===== src/rtl/blocky_pkg.sv =====
// Shared types and constants for the Blocky move/draw sequencer.
// Optional build macro used by the top: BLOCKY_WRAP_EN (edge wrap instead of clamp).
package blocky_pkg;

  localparam int SCR_W   = 160;
  localparam int SCR_H   = 120;
  localparam int SQ_SIZE = 4;
  localparam int STEP    = 1;
  localparam int X0      = 78;
  localparam int Y0      = 58;

  localparam logic [2:0] SQ_COLOUR = 3'b111;
  localparam logic [2:0] BG_COLOUR = 3'b000;

  typedef enum logic [2:0] {
    S_IDLE,
    S_CLEAR,
    S_DRAW,
    S_WAIT,
    S_ERASE,
    S_UPDATE
  } state_t;

  typedef enum logic [2:0] {
    DIR_NONE,
    DIR_UP,
    DIR_DOWN,
    DIR_LEFT,
    DIR_RIGHT
  } dir_t;

  // Key priority W > S > A > D.
  function automatic dir_t pick_dir(input logic w, input logic s, input logic a, input logic d);
    if (w)      return DIR_UP;
    else if (s) return DIR_DOWN;
    else if (a) return DIR_LEFT;
    else if (d) return DIR_RIGHT;
    else        return DIR_NONE;
  endfunction

endpackage


===== src/rtl/blocky_rect_scan.sv =====
// Rectangle raster scanner: x inner, y outer, one pixel per clock, shared by clear/draw/erase.
// A load while a scan is running restarts it at the new origin on the next cycle.
module blocky_rect_scan (
  input  logic       clk,
  input  logic       rst,
  input  logic       i_load,
  input  logic [7:0] i_org_x,
  input  logic [6:0] i_org_y,
  input  logic [7:0] i_width,
  input  logic [6:0] i_height,
  output logic [7:0] o_x,
  output logic [6:0] o_y,
  output logic       o_valid,
  output logic       o_last
);

  logic [7:0] r_x;
  logic [6:0] r_y;
  logic       r_valid;
  logic [7:0] r_x0;
  logic [7:0] r_x_end;
  logic [6:0] r_y_end;
  logic       w_x_end;
  logic       w_y_end;

  assign w_x_end = (r_x == r_x_end);
  assign w_y_end = (r_y == r_y_end);

  always_ff @(posedge clk or posedge rst) begin
    if (rst) begin
      r_x     <= '0;
      r_y     <= '0;
      r_valid <= 1'b0;
      r_x0    <= '0;
      r_x_end <= '0;
      r_y_end <= '0;
    end else if (i_load) begin
      r_x     <= i_org_x;
      r_y     <= i_org_y;
      r_x0    <= i_org_x;
      r_x_end <= i_org_x + i_width - 8'd1;
      r_y_end <= i_org_y + i_height - 7'd1;
      r_valid <= 1'b1;
    end else if (r_valid) begin
      if (w_x_end) begin
        r_x <= r_x0;
        if (w_y_end) r_valid <= 1'b0;
        else         r_y     <= r_y + 7'd1;
      end else begin
        r_x <= r_x + 8'd1;
      end
    end
  end

  assign o_x     = r_x;
  assign o_y     = r_y;
  assign o_valid = r_valid;
  assign o_last  = r_valid && w_x_end && w_y_end;

endmodule


===== src/rtl/blocky_move_draw_ctrl.sv =====
// Blocky sequencer: clear screen, draw square, paced erase/move/redraw, one pixel write per clock.
// Define BLOCKY_WRAP_EN to wrap the square around screen edges instead of clamping it.
module blocky_move_draw_ctrl
  import blocky_pkg::*;
(
  input  logic       clk,
  input  logic       restart,
  input  logic       start,
  input  logic       w_key,
  input  logic       s_key,
  input  logic       a_key,
  input  logic       d_key,
  input  logic       frame_tick,
  output logic [7:0] vga_x,
  output logic [6:0] vga_y,
  output logic [2:0] vga_colour,
  output logic       vga_plot,
  output logic [7:0] pos_x,
  output logic [6:0] pos_y,
  output logic       busy
);

  localparam logic [8:0] XMAX9 = 9'(SCR_W - SQ_SIZE);
  localparam logic [7:0] XMAX8 = 8'(SCR_W - SQ_SIZE);
  localparam logic [7:0] YMAX8 = 8'(SCR_H - SQ_SIZE);
  localparam logic [6:0] YMAX7 = 7'(SCR_H - SQ_SIZE);

  state_t     r_state;
  logic [7:0] r_pos_x;
  logic [6:0] r_pos_y;
  logic [7:0] r_tgt_x;
  logic [6:0] r_tgt_y;
  logic [2:0] r_colour;
  logic       r_busy;

  logic       w_load;
  logic [7:0] w_org_x;
  logic [6:0] w_org_y;
  logic [7:0] w_wid;
  logic [6:0] w_hgt;
  logic       w_scan_last;

  dir_t       w_dir;
  logic [8:0] w_dec_x;
  logic [8:0] w_inc_x;
  logic [7:0] w_dec_y;
  logic [7:0] w_inc_y;
  logic [7:0] w_tgt_x;
  logic [6:0] w_tgt_y;
  logic       w_step;

  assign w_dir   = pick_dir(w_key, s_key, a_key, d_key);
  // Widened by one bit so a borrow or overshoot is visible before the edge compare.
  assign w_dec_x = {1'b0, r_pos_x} - 9'(STEP);
  assign w_inc_x = {1'b0, r_pos_x} + 9'(STEP);
  assign w_dec_y = {1'b0, r_pos_y} - 8'(STEP);
  assign w_inc_y = {1'b0, r_pos_y} + 8'(STEP);

  always_comb begin
    w_tgt_x = r_pos_x;
    w_tgt_y = r_pos_y;
    case (w_dir)
`ifdef BLOCKY_WRAP_EN
      DIR_UP:    w_tgt_y = w_dec_y[7] ? YMAX7 : w_dec_y[6:0];
      DIR_DOWN:  w_tgt_y = (w_inc_y > YMAX8) ? 7'd0 : w_inc_y[6:0];
      DIR_LEFT:  w_tgt_x = w_dec_x[8] ? XMAX8 : w_dec_x[7:0];
      DIR_RIGHT: w_tgt_x = (w_inc_x > XMAX9) ? 8'd0 : w_inc_x[7:0];
`else
      DIR_UP:    w_tgt_y = w_dec_y[7] ? 7'd0 : w_dec_y[6:0];
      DIR_DOWN:  w_tgt_y = (w_inc_y > YMAX8) ? YMAX7 : w_inc_y[6:0];
      DIR_LEFT:  w_tgt_x = w_dec_x[8] ? 8'd0 : w_dec_x[7:0];
      DIR_RIGHT: w_tgt_x = (w_inc_x > XMAX9) ? XMAX8 : w_inc_x[7:0];
`endif
      default: ;
    endcase
  end

  assign w_step = frame_tick && (w_dir != DIR_NONE) &&
                  ((w_tgt_x != r_pos_x) || (w_tgt_y != r_pos_y));

  always_comb begin
    w_load  = 1'b0;
    w_org_x = r_pos_x;
    w_org_y = r_pos_y;
    w_wid   = 8'(SQ_SIZE);
    w_hgt   = 7'(SQ_SIZE);
    case (r_state)
      S_IDLE: begin
        w_load  = start;
        w_org_x = 8'd0;
        w_org_y = 7'd0;
        w_wid   = 8'(SCR_W);
        w_hgt   = 7'(SCR_H);
      end
      S_CLEAR:  w_load = w_scan_last;
      S_WAIT:   w_load = w_step;
      S_UPDATE: begin
        w_load  = 1'b1;
        w_org_x = r_tgt_x;
        w_org_y = r_tgt_y;
      end
      default: ;
    endcase
  end

  // The scanner's registers are the pixel outputs, so x/y/plot and colour move on the same edge.
  blocky_rect_scan u_scan (
    .clk      (clk),
    .rst      (restart),
    .i_load   (w_load),
    .i_org_x  (w_org_x),
    .i_org_y  (w_org_y),
    .i_width  (w_wid),
    .i_height (w_hgt),
    .o_x      (vga_x),
    .o_y      (vga_y),
    .o_valid  (vga_plot),
    .o_last   (w_scan_last)
  );

  always_ff @(posedge clk or posedge restart) begin
    if (restart) begin
      r_state  <= S_IDLE;
      r_pos_x  <= 8'(X0);
      r_pos_y  <= 7'(Y0);
      r_tgt_x  <= 8'(X0);
      r_tgt_y  <= 7'(Y0);
      r_colour <= 3'b000;
      r_busy   <= 1'b0;
    end else begin
      case (r_state)
        S_IDLE: if (start) begin
          r_state  <= S_CLEAR;
          r_colour <= BG_COLOUR;
          r_busy   <= 1'b1;
        end
        S_CLEAR: if (w_scan_last) begin
          r_state  <= S_DRAW;
          r_colour <= SQ_COLOUR;
        end
        S_DRAW: if (w_scan_last) begin
          r_state <= S_WAIT;
          r_busy  <= 1'b0;
        end
        S_WAIT: if (w_step) begin
          r_tgt_x  <= w_tgt_x;
          r_tgt_y  <= w_tgt_y;
          r_state  <= S_ERASE;
          r_colour <= BG_COLOUR;
          r_busy   <= 1'b1;
        end
        S_ERASE: if (w_scan_last) r_state <= S_UPDATE;
        S_UPDATE: begin
          r_pos_x  <= r_tgt_x;
          r_pos_y  <= r_tgt_y;
          r_state  <= S_DRAW;
          r_colour <= SQ_COLOUR;
        end
        default: r_state <= S_IDLE;
      endcase
    end
  end

  assign vga_colour = r_colour;
  assign pos_x      = r_pos_x;
  assign pos_y      = r_pos_y;
  assign busy       = r_busy;

endmodule


===== config.mk =====
export PLATFORM = asap7
export DESIGN_NAME = blocky_move_draw_ctrl
export DESIGN_NICKNAME = d
export VERILOG_FILES = /design/src/rtl/blocky_pkg.sv /design/src/rtl/blocky_rect_scan.sv /design/src/rtl/blocky_move_draw_ctrl.sv
export SDC_FILE = /design/constraint.sdc
export NUM_CORES = 1
export LEC_CHECK = 0
export BUFFER_PORTS_ARGS = -buffer_cell BUFx2_ASAP7_75t_R
export CORE_ASPECT_RATIO = 0.9
export CORE_MARGIN = 1.2
export CORE_UTILIZATION = 35
export CORNER = BC
export CTS_CLUSTER_DIAMETER = 20
export CTS_CLUSTER_SIZE = 16
export DETAILED_ROUTE_END_ITERATION = 8
export GPL_TIMING_DRIVEN = 0
export SLEW_MARGIN = 20
export SYNTH_ARGS = -nofsm -noshare
export SYNTH_HDL_FRONTEND = slang
export SYNTH_SLANG_ARGS = --single-unit

===== constraint.sdc =====
# times in ps, capacitances in fF
create_clock -name clk -period 340 [get_ports clk]
set_input_delay 0 -clock clk [delete_from_list [all_inputs] [get_ports clk]]
set_output_delay 0 -clock clk [all_outputs]
set_load 10 [all_outputs]

==> results of run 1 <==
[worst min-delay path, delay by kind of cell]
family / cells / cell delay (ps)
buffers and inverters: 5 / 68
[sequential cells by signal (all words and copies together) (netlist names), 3 cells and up]
name,cells
u_scan.r_y_end,7
r_tgt_y,7
pos_y,7
r_tgt_x,8
u_scan.o_x,8
u_scan.r_x0,8
pos_x,8
u_scan.o_y,7
u_scan.r_x_end,8
r_state,3
[synthesized netlist by cell type (12+ instances only)]
| library cell | count |
|---|---|
| AND2x2 | 29 |
| OR3x1 | 24 |
| OA211x2 | 13 |
| BUFx2 | 36 |
| AO21x1 | 38 |
| AOI21x1 | 21 |
| OR2x2 | 12 |
| AND3x1 | 36 |
| NOR2x1 | 19 |
| INVx1 | 58 |
| AO32x1 | 22 |
| OA21x2 | 31 |
| OAI21x1 | 15 |
| NAND2x1 | 45 |
| DFFASRHQNx1 | 74 |
| XNOR2x2 | 25 |
[worst min path at each step]
stage	start	to	depth (start not counted)
after floorplan	d_key	r_tgt_x[2]	4
after global placement	r_tgt_x[0]	r_tgt_x[0]	1
after detailed placement	restart	pos_y[6]	2
after CTS	restart	r_tgt_y[4]	5
after global routing	restart	r_tgt_y[4]	5
final	restart	r_tgt_y[4]	5
[metal layers]
layer,up-vias,track usage (%)
M1,2229,-
M2,3375,18.3
M3,315,13.8
M4,39,2.05
M5,3,1.41
M6,0,0
M7,-,0
[where the power goes]
part | switching (W) | leakage (nW) | internal (W)
sequential | 0.000135 | 8.76 | 0.000563
clock | 0.000108 | 1.01 | 0.0000912
combinational | 0.00107 | 39.8 | 0.000878
total | 0.00131 | 49.6 | 0.00153
[metrics by stage]
stage | power (W) | cell area, sq um | util (%)
after floorplan | 0.00238 | 81.9 | -
after global placement | 0.00262 | 87.9 | 39.9
after detailed placement | 0.00263 | 88.6 | 40.2
after CTS | 0.00283 | 90.5 | 41.0
after global routing | 0.00294 | 91.2 | 41.3
final | 0.00284 | 91.2 | 41.3
[cell type report]
class	count	share of cell area (%)
Multi-Input combinational cell	403	48.2
Clock buffer	14	1.52
Timing Repair Buffer	55	5.02
Buffer	50	4.80
Tie cell	74	3.55
Inverter	58	2.83
Sequential cell	74	30.8
Tap cell	104	3.33
[cell families after synthesis]
family	share of synthesized area [%]
simple gates	23.2
compound gates	24.3
buf+inv	8.67
flops	35.6
xor+xnor	7.56
fa+ha+maj	0.519
other cells	0.0556
[timing repair]
action | in CTS | in global routing
hold buffers | 7 | 0
setup buffers | 0 | 5
endpoints found under the hold margin | 22 | 0
resized for setup | 0 | 7
setup endpoints to repair | 0 | 21
==> impl_metrics.ini, run 1 <==
[worst_setup_path]
crit_path_start_kind = register
ff2ff_path_depth = 11
rrSetupSlack_ps = 9
cp-startpoint = pos_x[2]
critPathBufInv = 3
slowest_stage = DFFASRHQNx1
crit_arrival_ps = 365
critPathMaxStageDelay_ps = 45
critPathMaxFanout = 11
cpLargestDelayFamily = simple AND/OR/NAND/NOR gates
crit_end = r_tgt_x[1]
cp.depth = 11
path_class = reg2reg
rr_endpoint = r_tgt_x[1]
critical_path_required_ps = 374
r2r_start = pos_x[2]
worstSetupEndpointType = register
crit_chain = BUFx3, OR4x1, AND5x2, OA21x2, AO21x1, OR4x1, OA31x2, BUFx6f, NAND2x2, BUFx3, OA31x2

[detailed_routing]
viasPerCell = 7.16
drt_pass1_iterations = 4
ant_nets = 0
highest_layer = M6
drc_errors = 0
m3WireLength_um = 862
wirelength_mm = 1.82
drt_iter0_drc = 154
dr_wl_m4_um = 148
vias = 5961
wl_per_cell_um = 2.19
m2Wirelength_um = 769

[yosys]
async_flop_share_pct = 100
synth.ff_latch_count = 74
syn_area_per_cell_sq_um = 0.135
synth_top_area_share_pct = 35.6
yosysTopAreaCell = DFFASRHQNx1
yosysWarnings = 1
ys.flop_type = DFFASRHQNx1
synth_seq_area_share_pct = 35.6
synth_area_leaders = DFFASRHQNx1 36%, XNOR2x2 5.1%, NAND2x1 5.0%
synth.cell_area_sq_um = 78.7
netlist_instances = 585
ys_types = 43

[timing]
maxSlewViolCount = 0
finalHoldViolCount = 0
fin_tns_setup_ps = 0
finalClockSkew_ps = 3.22
fin_crit_ps = 331
post-route-period-util_pct = 97.4
worst_pin_slew_ps = 71.1
setup_viol = 0
max_freq_ghz = 3.02
relSlewSlack_pct = 77.8
whs_ps = 1.28
rsz0062_at_grt = no
fin_ws_ps = 8.97

[placed_design]
place_congestion = 0.569
dpl_worst_slack_ps = 3.81
io_buffers = 41
placed_cells = 805
dpl.hpwl_mm = 1.37

[floorplan]
die_h_um = 16.6
dieArea_sq_um = 303
start_util_pct = 35.7
rows = 52
coreArea_sq_um = 221
ioPinCount = 43
dieWidth_um = 18.2

[finish]
multiInputGateArea_sq_um = 43.9
regArea_sq_um = 28.1
diodes = 0
fill_cells = 1147
nets = 735
syn_to_final_growth_pct = 15.8
drive_gt1_share_pct = 35.7
layout_common_cells = 86 x BUFx2, 74 x DFFASRHQNx1, 74 x TIEHIx1
final_common_cell = BUFx2
layoutNonFillerInstCount = 832

[clock_tree]
cts_buffers = 9
clock_path_buffers = 2
insertion_delay_ps = 48
cts.sinks = 74
htreeDepth = 3
cts_tree = done
clk_pin_slew_ps = 18
root_buffer = BUFx4

[global_route]
groute.usage.overall_pct = 7.26
grt_overflow = 0
grt_max_degree = 32
grt_pass1_wl_mm = 2.83
grt_pass1_vias = 5334

[power_and_ir_drop]
p_leak_nw = 49.6
power.density_nw_per_um2 = 31200
peakVddDrop_uv = 7220

[run_status]
status = finished clean

[run]
drv_cap = 0

[min_path]
holdCritPathClass = in2async
Power figures use the tool's default switching activity.
==> run 2: changes to the inputs <==
Settings changed: BUFFER_PORTS_ARGS -buffer_cell BUFx2_ASAP7_75t_R to unset, DONT_BUFFER_PORTS set to 1.
==> run 2 against run 1 <==
Effect of this change: clock power rose by 32%; worst hold slack lost 0.28 ps; highest routed layer is now M5; critical path depth down 1.
==> impl_metrics.ini, run 2 (same netlist as run 1, synthesis figures left out) <==
[worst_setup_path]
critPathMaxFanout = 10
crit_arrival_ps = 365
crit_path_start_kind = register
path_class = reg2reg
worstSetupEndpointType = register
critical_path_required_ps = 374

[clock_tree]
cts_buffers = 9
cts_tree = done
clk_pin_slew_ps = 18
clock_path_buffers = 2
htreeDepth = 3
root_buffer = BUFx4
insertion_delay_ps = 48
cts.sinks = 74

[timing]
worst_pin_slew_ps = 91.4
fin_ws_ps = 8.93
post-route-period-util_pct = 97.4
relSlewSlack_pct = 71.4
fin_tns_setup_ps = 0
rsz0062_at_grt = no
whs_ps = 1.00
maxSlewViolCount = 0
max_freq_ghz = 3.02
finalClockSkew_ps = 3.14
finalHoldViolCount = 0
fin_crit_ps = 331
setup_viol = 0

[placed_design]
place_congestion = 0.568
dpl_worst_slack_ps = -15.1
dpl.hpwl_mm = 1.37
io_buffers = 0

[finish]
fill_cells = 1113
diodes = 0
multiInputGateArea_sq_um = 43.8
regArea_sq_um = 28.1
nets = 702
layout_common_cells = 74 x DFFASRHQNx1, 74 x TIEHIx1, 52 x BUFx2
drive_gt1_share_pct = 33.7
syn_to_final_growth_pct = 13.7
final_util_pct = 40.6

[floorplan]
coreArea_sq_um = 221
dieArea_sq_um = 303
die_h_um = 16.6
ioPinCount = 43
dieWidth_um = 18.2
rows = 52
start_util_pct = 35.7

[global_route]
grt_overflow = 0
grt_max_degree = 33
grt_pass1_wl_mm = 2.81
grt_pass1_vias = 5277
groute.usage.overall_pct = 7.23

[run]
drv_cap = 0

[power_and_ir_drop]
power.density_nw_per_um2 = 31700
peakVddDrop_uv = 8230
fin_total_pwr_w = 0.00284
p_leak_nw = 48.8

[detailed_routing]
m3WireLength_um = 874
drt_pass1_iterations = 4
dr_wl_m4_um = 161
m2Wirelength_um = 727
wirelength_mm = 1.80
drc_errors = 0
drt_iter0_drc = 97
viasPerCell = 7.31
wl_per_cell_um = 2.25
vias = 5857
ant_nets = 0

[min_path]
holdCritPathClass = in2async

[run_status]
status = finished clean
==> run 2: changes by cell type in the layout (fill, tap and decap cells not counted) <==
cell / previous run / this run
BUFx4f: 3 / 4
AOI21x1: 22 / 21
OR5x2: 1 / 0
BUFx2: 86 / 52
BUFx8: 1 / 3
INVx1: 55 / 49
INVx2: 3 / 9
BUFx3: 11 / 10
BUFx12: 0 / 2
OR5x1: 1 / 2
==> run 2: final timing paths <==
check | from | to | slack, ps | cells past startpoint
min in group clk | start | u_scan.r_x0[7] | 2 | 4
max in group asynchronous | restart | u_scan.r_x_end[1] | 283 | 6
max | pos_y[3] | r_tgt_x[2] | 9 | 10
min | restart | pos_y[6] | 1 | 5
min reg2reg | r_tgt_x[0] | r_tgt_x[0] | 39 | 1
max reg2reg | pos_y[3] | r_tgt_x[2] | 9 | 10
==> run 2: metrics by stage <==
stage	area, sq um	std cells
2_1_floorplan	81.9	658
6_report	89.5	801
5_1_grt	89.5	801
3_3_place_gp	84.9	762
3_5_place_dp	85.6	764
4_1_cts	88.9	796
==> run 2: where the power goes <==
group	total [W]	internal, W	leakage, nW	switching [W]
Clock	0.000262	0.000149	1.69	0.000113
Combinational	0.00188	0.000824	38.3	0.00105
Sequential	0.000697	0.000563	8.76	0.000135
Total	0.00284	0.00154	48.8	0.00130
==> run 2: layout make-up <==
class                      instances  area share [%]
buffer                            50            4.86
clock buffer                      16            2.30
inverter                          58            2.98
multi-input combinational        402            48.9
sequential                        74            31.3
tap                              104            3.39
tie                               74            3.62
timing repair buffer              23            2.57
==> run 2: critical path, cell delays in order, from the launching register on <==
cell and delay, ps:
DFFASRHQNx1 60, INVx2 31, OR5x1 34, OA211x2 29, AND2x2 17, OR4x1 29
OA31x2 21, BUFx6f 18, NAND2x2 15, BUFx2 33, OA21x2 23
==> run 2: timing repair <==
| item | 4_1_cts | 5_1_grt |
|---|---|---|
| gates resized for setup | 4 | 7 |
| setup endpoints to repair | 34 | 28 |
| hold endpoints to repair | 89 | 0 |
| setup buffers | 0 | 5 |
| hold buffers | 16 | 0 |
| pin swaps | 0 | 1 |
==> run 2: layer usage <==
metal | vias up | global-route usage (%) | part of all wire [%]
M2 | 3303 | 17.8 | 40
M7 | - | 0 | 0
M5 | 0 | 1.28 | 2.0
M3 | 346 | 14.1 | 49
M1 | 2162 | - | -
M4 | 46 | 2.16 | 8.9
M6 | 0 | 0 | 0
==> run 3: changes to the inputs <==
Settings changed: CORE_UTILIZATION 35 to 59, PLACE_DENSITY set to 0.77.
==> run 3 against run 2 <==
Effect of this change: die area shrank 36%; total power decreased by 2.5%; cell count is 3.2% lower; utilization grew 27 points.
==> impl_metrics.ini, run 3 (same netlist as run 1, synthesis figures left out) <==
[run_status]
status = finished clean

[global_route]
grt_pass1_wl_mm = 2.64
groute.usage.overall_pct = 10.4
grt_overflow = 0
grt_max_degree = 31
grt_pass1_vias = 5319

[timing]
max_freq_ghz = 3.00
whs_ps = 1.39
fin_crit_ps = 333
worst_pin_slew_ps = 94.9
relSlewSlack_pct = 70.4
post-route-period-util_pct = 97.9
finalClockSkew_ps = 2.88
finalHoldViolCount = 0
setup_viol = 0
maxSlewViolCount = 0
rsz0062_at_grt = no

[worst_setup_path]
path_class = reg2reg
crit_arrival_ps = 365
rrSetupSlack_ps = 7
critical_path_required_ps = 372
crit_path_start_kind = register
worstSetupEndpointType = register
critPathMaxFanout = 10

[clock_tree]
cts.sinks = 74
clock_path_buffers = 2
cts_buffers = 9
root_buffer = BUFx4
clk_pin_slew_ps = 17
cts_tree = done
insertion_delay_ps = 46
htreeDepth = 3

[finish]
nets = 702
syn_to_final_growth_pct = 12.0
layout_common_cells = 74 x DFFASRHQNx1, 74 x TIEHIx1, 54 x BUFx2
drive_gt1_share_pct = 33.4
diodes = 0
layoutNonFillerInstCount = 775
design_area_sq_um = 88.2

[detailed_routing]
drc_errors = 0
vias = 6016
drt_iter0_drc = 174
wirelength_mm = 1.66
ant_nets = 0
drt_pass1_iterations = 4
viasPerCell = 7.76
wl_per_cell_um = 2.15

[placed_design]
dpl.hpwl_mm = 1.26
io_buffers = 0
postPlaceCellArea_sq_um = 84.9
placed_cells = 740
place_congestion = 0.580

[min_path]
holdCritPathClass = in2reg

[power_and_ir_drop]
power.density_nw_per_um2 = 31400
peakVddDrop_uv = 8040
p_leak_nw = 48.2

[floorplan]
rows = 40
die_h_um = 13.4
dieArea_sq_um = 195
start_util_pct = 60.3
coreArea_sq_um = 131
ioPinCount = 43
dieWidth_um = 14.6

[run]
drv_cap = 0
==> run 3: per-layer routing <==
metal  share of wire, %  vias to the layer above  wire (um)  global-route usage (%)
M5                  2.9                        0         48                    2.06
M6                    0                        0          0                       0
M4                   13                       56        220                    3.08
M2                   34                     3289        573                    24.1
M1                    -                     2160          -                       -
M3                   49                      511        821                    21.4
M7                    0                        -          0                       0
==> run 3: where the power goes <==
group	switching, W	internal [W]
clock network	0.000103	0.0000912
logic	0.00105	0.000824
registers	0.000135	0.000563
total	0.00129	0.00148
==> run 3: per-stage QoR <==
step	setup TNS [ps]	total power [W]	setup WS [ps]	util, %
global placement	-48.6	0.00252	-9.84	64.5
floorplan	0	0.00238	23.2	-
global route	0	0.00285	0.381	67.5
finish	0	0.00277	7.12	67.5
CTS	0	0.00276	1.62	67.1
detailed placement	-58.0	0.00254	-11.0	65.0
==> run 3: what timing repair did <==
action / in CTS / in global routing
setup endpoints to repair: 27 / 4
hold endpoints to repair: 88 / 0
hold buffers: 16 / 0
resized for setup: 3 / 7
pin swaps: 0 / 1
setup buffers: 1 / 4
==> run 3: final timing paths <==
path	startpoint	end	cells past startpoint
max	pos_x[3]	u_scan.o_y[6]	13
max reg2reg	pos_x[3]	u_scan.o_y[6]	13
min in group asynchronous	restart	u_scan.r_y_end[5]	5
max in group asynchronous	restart	r_tgt_x[3]	6
min reg2reg	r_tgt_x[0]	r_tgt_x[0]	1
min	start	u_scan.r_x0[7]	4
==> run 3: area by class of cell <==
type / instances / area (sq um)
Timing Repair Buffer: 23 / 2.36
Clock buffer: 14 / 1.39
Inverter: 58 / 2.65
Fill cell: 691 / 42.5
Sequential cell: 74 / 28.1
Multi-Input combinational cell: 402 / 43.8
Tap cell: 80 / 2.33
Tie cell: 74 / 3.24
Buffer: 50 / 4.34
==> run 3: worst max-delay path, cell delays in order (launching register included) <==
cell and delay, ps:
DFFASRHQNx1 45, BUFx6f 18, AND5x2 35, AOI211x1 23
BUFx3 26, OAI21x1 11, AOI21x1 9, OR4x1 31
OA31x2 21, BUFx6f 17, AOI21x1 23, BUFx6f 20
OA21x2 15, AO32x1 17
